[src/rtl/mult_arbiter.sv]
// Round-robin share of one combinational multiplier between NUM_REQ lanes.
// Flow per transaction: accept operands (IDLE) -> sample product (CALC) -> hand back (RESP).

module mult_arbiter_lane #(
  parameter int PTR_W = 2,
  parameter int LANE  = 0
) (
  input  logic             accept_en,
  input  logic [PTR_W-1:0] grant_idx,
  input  logic             resp_en,
  input  logic [PTR_W-1:0] owner,
  output logic             req_ready,
  output logic             rsp_valid
);
  assign req_ready = accept_en && (grant_idx == PTR_W'(LANE));
  assign rsp_valid = resp_en && (owner == PTR_W'(LANE));
endmodule

module mult_arbiter #(
  parameter int NUM_REQ = 4,
  parameter int DATA_W  = 32,
  parameter int COUNT_W = 16
) (
  input  logic                      clk,
  input  logic                      rst,
  input  logic [NUM_REQ-1:0]        req_valid,
  output logic [NUM_REQ-1:0]        req_ready,
  input  logic [NUM_REQ*DATA_W-1:0] req_x,
  input  logic [NUM_REQ*DATA_W-1:0] req_y,
  output logic [DATA_W-1:0]         mul_x,
  output logic [DATA_W-1:0]         mul_y,
  input  logic [DATA_W-1:0]         mul_result,
  output logic [NUM_REQ-1:0]        rsp_valid,
  input  logic [NUM_REQ-1:0]        rsp_ready,
  output logic [DATA_W-1:0]         rsp_data,
  output logic                      busy,
  output logic [COUNT_W-1:0]        op_count
);
  localparam int PTR_W = (NUM_REQ > 1) ? $clog2(NUM_REQ) : 1;

  typedef enum logic [1:0] {IDLE, CALC, RESP} state_t;

  state_t             state_q, state_d;
  logic [PTR_W-1:0]   rr_ptr_q, rr_ptr_d;
  logic [PTR_W-1:0]   owner_q, owner_d;
  logic [DATA_W-1:0]  op_x_q, op_x_d;
  logic [DATA_W-1:0]  op_y_q, op_y_d;
  logic [DATA_W-1:0]  res_q, res_d;
  logic [COUNT_W-1:0] op_count_q, op_count_d;

  logic               grant_found;
  logic [PTR_W-1:0]   grant_idx;
  logic [PTR_W-1:0]   scan_idx;
  logic               accept_en;
  logic               resp_en;

  // Walk from farthest to nearest so the lane closest after rr_ptr wins last.
  always_comb begin
    grant_found = 1'b0;
    grant_idx   = '0;
    scan_idx    = '0;
    for (int k = NUM_REQ; k >= 1; k--) begin
      scan_idx = PTR_W'((int'(rr_ptr_q) + k) % NUM_REQ);
      if (req_valid[scan_idx]) begin
        grant_found = 1'b1;
        grant_idx   = scan_idx;
      end
    end
  end

  // Gated by rst so no lane sees an accept while the block is held in reset.
  assign accept_en = (state_q == IDLE) && grant_found && !rst;
  assign resp_en   = (state_q == RESP);

  for (genvar i = 0; i < NUM_REQ; i++) begin : g_lane
    mult_arbiter_lane #(.PTR_W(PTR_W), .LANE(i)) u_lane (
      .accept_en (accept_en),
      .grant_idx (grant_idx),
      .resp_en   (resp_en),
      .owner     (owner_q),
      .req_ready (req_ready[i]),
      .rsp_valid (rsp_valid[i])
    );
  end

  always_comb begin
    state_d    = state_q;
    rr_ptr_d   = rr_ptr_q;
    owner_d    = owner_q;
    op_x_d     = op_x_q;
    op_y_d     = op_y_q;
    res_d      = res_q;
    op_count_d = op_count_q;
    unique case (state_q)
      IDLE: if (accept_en) begin
        op_x_d   = req_x[int'(grant_idx)*DATA_W +: DATA_W];
        op_y_d   = req_y[int'(grant_idx)*DATA_W +: DATA_W];
        owner_d  = grant_idx;
        rr_ptr_d = grant_idx;
        state_d  = CALC;
      end
      CALC: begin
        res_d   = mul_result;
        state_d = RESP;
      end
      RESP: if (rsp_ready[owner_q]) begin
        op_count_d = op_count_q + COUNT_W'(1);
        state_d    = IDLE;
      end
      default: state_d = IDLE;
    endcase
  end

  always_ff @(posedge clk or posedge rst) begin
    if (rst) begin
      state_q    <= IDLE;
      rr_ptr_q   <= PTR_W'(NUM_REQ - 1);
      owner_q    <= '0;
      op_x_q     <= '0;
      op_y_q     <= '0;
      res_q      <= '0;
      op_count_q <= '0;
    end else begin
      state_q    <= state_d;
      rr_ptr_q   <= rr_ptr_d;
      owner_q    <= owner_d;
      op_x_q     <= op_x_d;
      op_y_q     <= op_y_d;
      res_q      <= res_d;
      op_count_q <= op_count_d;
    end
  end

  assign mul_x    = op_x_q;
  assign mul_y    = op_y_q;
  assign rsp_data = res_q;
  assign busy     = (state_q != IDLE);
  assign op_count = op_count_q;
endmodule

[config.mk]
export PLATFORM = ihp-sg13g2
export DESIGN_NAME = mult_arbiter
export DESIGN_NICKNAME = d
export VERILOG_FILES = /design/src/rtl/mult_arbiter.sv
export SDC_FILE = /design/constraint.sdc
export NUM_CORES = 1
export LEC_CHECK = 0
export BUFFER_PORTS_ARGS = -buffer_cell sg13g2_buf_4
export CORE_ASPECT_RATIO = 0.5
export CORE_MARGIN = 25
export CORE_UTILIZATION = 51
export CTS_CLUSTER_DIAMETER = 200
export CTS_CLUSTER_SIZE = 4
export DETAILED_ROUTE_END_ITERATION = 10
export GPL_TIMING_DRIVEN = 0
export PLACE_DENSITY = 0.89
export SLEW_MARGIN = 0
export SYNTH_ARGS = -nofsm -noshare
export SYNTH_HDL_FRONTEND = slang
export SYNTH_SLANG_ARGS = --single-unit
[constraint.sdc]
create_clock -name clk -period 5.99 [get_ports clk]
set_input_delay 0 -clock clk [delete_from_list [all_inputs] [get_ports clk]]
set_output_delay 0 -clock clk [all_outputs]
set_load 0.05 [all_outputs]
==> results.json, run 1 <==
{
  "cts-buffers-inserted": 49,
  "netlist_area_um2": 12600,
  "synth_common_cells": "dfrbpq_1, nand4_1, mux2_1, inv_1, a221oi_1",
  "ys_ff_latch": 118,
  "cts_root_buffer": "buf_8",
  "dp.final_hpwl_um": 42000,
  "postCtsHoldBufs": 184,
  "synth.area.top_cells": "dfrbpq_1, mux2_1, nand4_1, a221oi_1, mux4_1",
  "clkSinkCount": 118,
  "status": "aborted with a tool error",
  "gp_congestion": 0.562,
  "stop_stage": "clock tree synthesis (4_1_cts)",
  "die_w_um": 272,
  "clk_path_buf_depth": 3,
  "synth_top_area_frac": 0.460,
  "die_h_um": 161,
  "fp-row-count": 28,
  "initial_core_util": 0.537,
  "post_cts_resized": 0,
  "cts_setup_buffers": 0,
  "synth.avg_cell_area_um2": 19.5,
  "ioPinCount": 419,
  "htreeDepth": 5,
  "seq_area_frac_synth": 0.460,
  "synthCells": 646,
  "synth_top_cell_by_area": "dfrbpq_1",
  "yosysUniqueCellTypes": 32,
  "io_buffers": 417,
  "error": "[ERROR DPL-0038] Utilization greater than 100%, impossible to legalize",
  "synth_flop_cell": "dfrbpq_1",
  "postSynthNetCount": 944,
  "synth.most_common_cell": "dfrbpq_1",
  "ys_warn_count": 1
}
[cell families after synthesis]
kind of cell | after synthesis | synth area share
AND/OR/NAND/NOR | 146 | 0.121
AO/OA/AOI/OAI | 109 | 0.108
buffers and inverters | 142 | 0.0998
XOR/XNOR | 17 | 0.0196
flip-flops | 118 | 0.460
multiplexers | 114 | 0.192
[per-stage QoR]
| stage | setup WS, ps | hold slack (ps) | instance area (um2) | std cells |
|---|---|---|---|---|
| after detailed placement | 4110 | 195 | 19200 | 1147 |
| after global placement | 2900 | 195 | 18600 | 1063 |
| after floorplan | 3760 | 129 | 12600 | 646 |
==> run 2, diff against run 1 <==
CORE_ASPECT_RATIO = not set   (was 0.5)
CORE_UTILIZATION = 40   (was 51)
CTS_CLUSTER_DIAMETER = not set   (was 200)
CTS_CLUSTER_SIZE = not set   (was 4)
PLACE_DENSITY = not set   (was 0.89)
PLACE_DENSITY_LB_ADDON = 0.15   (was not set)
==> run 2 against run 1 <==
Net effect: the flow now finishes, with violations (fanout limit); synthesized area did not move; synthesized cell count did not move.
==> results.json, run 2 <==
{
  "status": "finished with violations",
  "failed_checks": "fanout limit",
  "drv_fanout": 1,
  "r2r_slack_ps": 3520,
  "antenna_cells": 0,
  "syn2layout_area_growth_pct": 92.7,
  "synth_top_cell_by_area": "dfrbpq_1",
  "cts-buffers-inserted": 49,
  "grt_max_degree": 17,
  "yosysUniqueCellTypes": 32,
  "vias_per_cell": 6.08,
  "worst_pin_slew_ps": 424,
  "cts_setup_buffers": 0,
  "cts_tree": "built",
  "finalSetupViolCount": 0,
  "whs_ps": 30.5,
  "core_area_um2": 30700,
  "clk_path_buf_depth": 3,
  "die_area_um2": 51700,
  "rsz0062_at_grt": "no",
  "synthMuxAreaShare": 0.192,
  "synth_common_cells": "dfrbpq_1, nand4_1, mux2_1, inv_1, a221oi_1",
  "power.leakage_nw": 717,
  "grt_pass1_wl_um": 75700,
  "n_tap_cell": 0,
  "first_pass_iters": 5,
  "antenna_found_initial": 0,
  "slowest_stage": "dlygate4sd3_1",
  "cellPowerDensity_nw_per_um2": 227,
  "finalSetupTns_ps": 0,
  "ir_worst_vdd_v": 0.00384,
  "drive_gt1_frac": 0.358,
  "crit_path_start_kind": "flip-flop",
  "path_cells": "buf_16 -> nand2b_2 -> a21o_1 -> buf_4 -> buf_4 -> buf_1 -> buf_2 -> buf_1 -> nand4_1 -> mux2_1 -> dlygate4sd3_1 -> a22oi_1 -> dlygate4sd3_1",
  "min_period_ps": 2470,
  "fin_crit_sh": 0.412,
  "die_w_um": 227,
  "synth-compound-area-share": 0.108,
  "critical_path.endpoint_type": "flip-flop",
  "antenna_left": 0,
  "synth_comb_area_leader": "multiplexers",
  "dp.final_hpwl_um": 39400,
  "htreeDepth": 5,
  "final_common_cell": "buf_4",
  "r2r-end": "mul_y[5]$_DFFE_PP0P_",
  "n_fill_cell": 1097,
  "synth.avg_cell_area_um2": 19.5,
  "synth.most_common_cell": "dfrbpq_1",
  "min_to": "state_q[1]$_DFFE_PP0P_",
  "synth_top_area_frac": 0.460,
  "min_path_type": "primary input to flip-flop",
  "synth.area.top_cells": "dfrbpq_1, mux2_1, nand4_1, a221oi_1, mux4_1",
  "avgRoutedWirePerCell_um": 37.4,
  "rr_worst_depth": 13,
  "relSlewSlack": 0.831,
  "nets": 1708,
  "wl_um": 53000,
  "mostFrequentLayoutCells": "buf_4, dlygate4sd3_1, buf_1",
  "post_cts_resized": 0,
  "crit_fanout": 8,
  "netlist_area_um2": 12600,
  "io_buffers": 417,
  "grt_pass1_vias": 9109,
  "fmax_mhz": 405,
  "vias": 8616,
  "initial_core_util": 0.410,
  "hold_viol": 0,
  "synth-xor-area-share": 0.0196,
  "hp-start": "rsp_ready[3]",
  "worstSkewPairLatency_ps": 380,
  "clk_pin_slew_ps": 20,
  "fin_skew_ps": 12.9,
  "grt_overflow_total": 0,
  "cp.required_ps": 6250,
  "synthCells": 646,
  "max_stage_delay_ps": 380,
  "cts_root_buffer": "buf_8",
  "cp.arrival_ps": 2720,
  "r2r-start": "rr_ptr_q[1]$_DFFE_PP1P_",
  "holdPathStages": 3,
  "fp-row-count": 46,
  "postCtsHoldBufs": 209,
  "drc": 0,
  "max_cap_violations": 0,
  "ioPinCount": 419,
  "ys_warn_count": 1,
  "die_h_um": 227,
  "clkSinkCount": 118,
  "synthSimpleGateAreaFrac": 0.121,
  "grt_usage": 0.134,
  "criticalPathCategory": "flip-flop to flip-flop",
  "drt-initial-drc-count": 604,
  "postSynthNetCount": 944,
  "seq_area_frac_synth": 0.460,
  "gp_congestion": 0.625,
  "synth_flop_cell": "dfrbpq_1",
  "slew_viol_final": 0,
  "ys_ff_latch": 118
}
==> run 2: how the worst max path moves through the flow <==
stage / start / to / depth (start not counted)
global placement: rst / rsp_data[28]$_DFFE_PP0P_ / 2
CTS: rr_ptr_q[1]$_DFFE_PP1P_ / mul_y[1]$_DFFE_PP0P_ / 13
floorplan: rst / mul_x[0]$_DFFE_PP0P_ / 1
finish: rr_ptr_q[1]$_DFFE_PP1P_ / mul_y[5]$_DFFE_PP0P_ / 13
detailed placement: rr_ptr_q[1]$_DFFE_PP1P_ / mul_y[15]$_DFFE_PP0P_ / 9
global route: rr_ptr_q[1]$_DFFE_PP1P_ / mul_y[1]$_DFFE_PP0P_ / 13
==> run 2: worst max-delay path: cells and delay by family, from the launching register on <==
kind / cells / cell delay [ps]
buffers and inverters: 8 / 1580
AND/OR/NAND/NOR: 2 / 240
flip-flops: 1 / 210
AO/OA/AOI/OAI: 2 / 190
multiplexers: 1 / 140
==> run 2: metrics by stage <==
step           total power, mW  setup slack (ps)   util  area [um2]  std cells
3_5_place_dp              3.89              4100  0.627       19300       1149
6_report                  5.49              3520  0.789       24200       1418
4_1_cts                   5.44              3500  0.789       24200       1417
2_1_floorplan             3.04              3760      -       12600        646
5_1_grt                   5.69              3360  0.789       24200       1418
3_3_place_gp              3.82              2810  0.607       18600       1063
==> run 2: layout make-up <==
cell class	count	area (um2)	share of cell area
sequential	118	5780	0.238
inverter	55	301	0.0124
clock inverter	10	54.4	0.00225
buffer	87	954	0.0394
clock buffer	49	1500	0.0620
timing repair buffer	713	10100	0.417
multi-input combinational	386	5540	0.229
==> run 2: report_power, final <==
group	switching [mW]	internal (mW)	total [mW]
logic	1.30	1.36	2.67
registers	0.147	1.55	1.69
clock network	0.336	0.796	1.13
total	1.79	3.71	5.49
==> run 2: kinds of logic after synthesis <==
family / after synthesis
flops: 118
compound gates: 109
xor+xnor: 17
mux: 114
buf+inv: 142
simple gates: 146
==> run 2: routing by layer <==
layer | share of wire | wire length [um] | GRT usage | up-vias
Metal2 | 0.50 | 26400 | 0.327 | 4135
Metal5 | 0.0015 | 81 | 0 | -
Metal4 | 0.054 | 2850 | 0.0120 | 13
Metal1 | - | - | - | 4132
Metal3 | 0.45 | 23600 | 0.211 | 336
Note: power is estimated with default switching activity, not from simulation.
==> run 3, diff against run 2 <==
clock period = 2.2 ns   (was 5.99 ns; I/O delays follow)
==> run 3 against run 2 <==
Net effect: the flow still finishes with violations (fanout limit); worst setup slack lost 3500 ps; flip-flop and latch count is the same; critical path depth fell by 3; clock-buffer cell count unchanged; register-to-register slack lost 3500 ps; critical path type unchanged; largest cell class unchanged.
==> results.json, run 3 (same netlist as run 2, synthesis figures left out) <==
{
  "core_area_um2": 30700,
  "power_frac_seq": 0.312,
  "grt_usage": 0.145,
  "grt_pass1_vias": 9555,
  "critPathLaunch": "rr_ptr_q[1]$_DFFE_PP1P_",
  "cp.arrival_ps": 2400,
  "die_area_um2": 51700,
  "max_cap_violations": 0,
  "placed_area_um2": 19300,
  "cellPowerDensity_nw_per_um2": 594,
  "fin_crit_sh": 0.979,
  "antenna_found_initial": 0,
  "clkPwrFrac": 0.208,
  "comb_power_share": 0.480,
  "crit_path_start_kind": "flip-flop",
  "hold_viol": 0,
  "drc": 0,
  "cts-buffers-inserted": 49,
  "timing.critical_path.to": "mul_x[27]$_DFFE_PP0P_",
  "die_w_um": 227,
  "slew_viol_final": 0,
  "utilization": 0.817,
  "fin_skew_ps": 6.24,
  "n_tap_cell": 0,
  "fmax_mhz": 464,
  "status": "finished with violations",
  "holdPathStages": 3,
  "power.leakage_nw": 700,
  "io_buffers": 417,
  "r2r_slack_ps": 50,
  "fin_area_um2": 25100,
  "antenna_cells": 0,
  "dp.final_hpwl_um": 39900,
  "setup_ws_ps": 45.5,
  "r2r-end": "mul_x[27]$_DFFE_PP0P_",
  "crit_fanout": 8,
  "stdcell_count": 1466,
  "place_ws_ps": 324,
  "critical_path.endpoint_type": "flip-flop",
  "avgRoutedWirePerCell_um": 40.5,
  "drv_fanout": 1,
  "rsz0062_at_grt": "no",
  "clk_path_buf_depth": 3,
  "drive_gt1_frac": 0.357,
  "placed_cells": 1148,
  "clkSinkCount": 118,
  "swShare": 0.339,
  "intPower_mw": 9.85,
  "die_h_um": 227,
  "criticalPathCategory": "flip-flop to flip-flop",
  "failed_checks": "fanout limit",
  "grt_max_degree": 17,
  "fp-row-count": 46,
  "syn2layout_area_growth_pct": 99.4,
  "clk_pin_slew_ps": 30,
  "wl_um": 59300,
  "grt_overflow_total": 0,
  "min_path_type": "primary input to flip-flop",
  "mostFrequentLayoutCells": "buf_4, dlygate4sd3_1, buf_1, dfrbpq_1, nand4_1",
  "first_pass_iters": 5,
  "worstSkewPairLatency_ps": 370,
  "min_period_ps": 2150,
  "finalPower_mw": 14.9,
  "worst_pin_slew_ps": 437,
  "cts_tree": "built",
  "vias": 9277,
  "switchingPower_mw": 5.05,
  "antenna_left": 0,
  "nets": 1756,
  "grt_pass1_wl_um": 81800,
  "whs_ps": 12.5,
  "gp_congestion": 0.629,
  "drt-initial-drc-count": 865,
  "r2r-start": "rr_ptr_q[1]$_DFFE_PP1P_",
  "ir_worst_vdd_v": 0.0175,
  "finalSetupViolCount": 0,
  "relSlewSlack": 0.826,
  "vias_per_cell": 6.33,
  "cts_setup_buffers": 0,
  "finalSetupTns_ps": 0,
  "cp.required_ps": 2440,
  "cts_root_buffer": "buf_8",
  "rr_worst_depth": 10,
  "final_common_cell": "buf_4",
  "htreeDepth": 5,
  "ioPinCount": 419,
  "initial_core_util": 0.410
}
## run 3: changes by cell type in the layout (fill, tap and decap cells not counted), sizes merged
cell | previous run | this run
buf | 639 | 638
dlygate4sd3 | 210 | 259
## run 3: power by group through the flow
| stage | combinational [mW] | sequential (mW) | clock (mW) |
|---|---|---|---|
| 4_1_cts | 6.88 | 4.59 | 3.08 |
| 2_1_floorplan | 2.28 | 5.99 | 0 |
| 5_1_grt | 7.45 | 4.71 | 3.21 |
| 3_3_place_gp | 5.82 | 4.57 | 0 |
| 3_5_place_dp | 6.03 | 4.59 | 0 |
| 6_report | 7.15 | 4.65 | 3.10 |
## run 3: layer usage
layer | wire [um] | global-route usage | vias up
Metal5 | 51 | 0.000135 | -
Metal4 | 3980 | 0.0150 | 6
Metal3 | 25300 | 0.221 | 474
Metal2 | 30000 | 0.362 | 4584
Metal1 | - | - | 4213
## run 3: how the worst min path moves through the flow
stage	startpoint	endpoint	slack (ps)
6_report	req_x[4]	mul_x[4]$_DFFE_PP0P_	10
5_1_grt	req_y[40]	mul_y[8]$_DFFE_PP0P_	-0.5
4_1_cts	req_y[35]	mul_y[3]$_DFFE_PP0P_	-70
3_5_place_dp	mul_result[18]	rsp_data[18]$_DFFE_PP0P_	200
3_3_place_gp	mul_result[30]	rsp_data[30]$_DFFE_PP0P_	200
2_1_floorplan	mul_result[29]	rsp_data[29]$_DFFE_PP0P_	130
## run 3: critical path, cell delays in order (launching register included)
cell           delay, ps
dfrbpq_1             200
buf_16                90
nand2b_2             120
a21o_1               130
a221oi_1             200
buf_8                160
buf_16                90
buf_1                280
mux2_1               260
a22oi_1              100
dlygate4sd3_1        400
## run 3: timing repair
| item | 4_1_cts | 5_1_grt |
|---|---|---|
| hold endpoints to repair | 95 | 11 |
| gates resized for setup | 1 | 19 |
| setup endpoints to repair | 1 | 21 |
| hold buffers | 242 | 17 |
| cloned | 0 | 0 |
## run 3: final cells by class
class	count	area, um2
Clock buffer	49	1500
Fill cell	965	5620
Buffer	87	956
Clock inverter	10	54.4
Timing Repair Buffer	761	10900
Inverter	55	303
Multi-Input combinational cell	386	5540
Sequential cell	118	5780
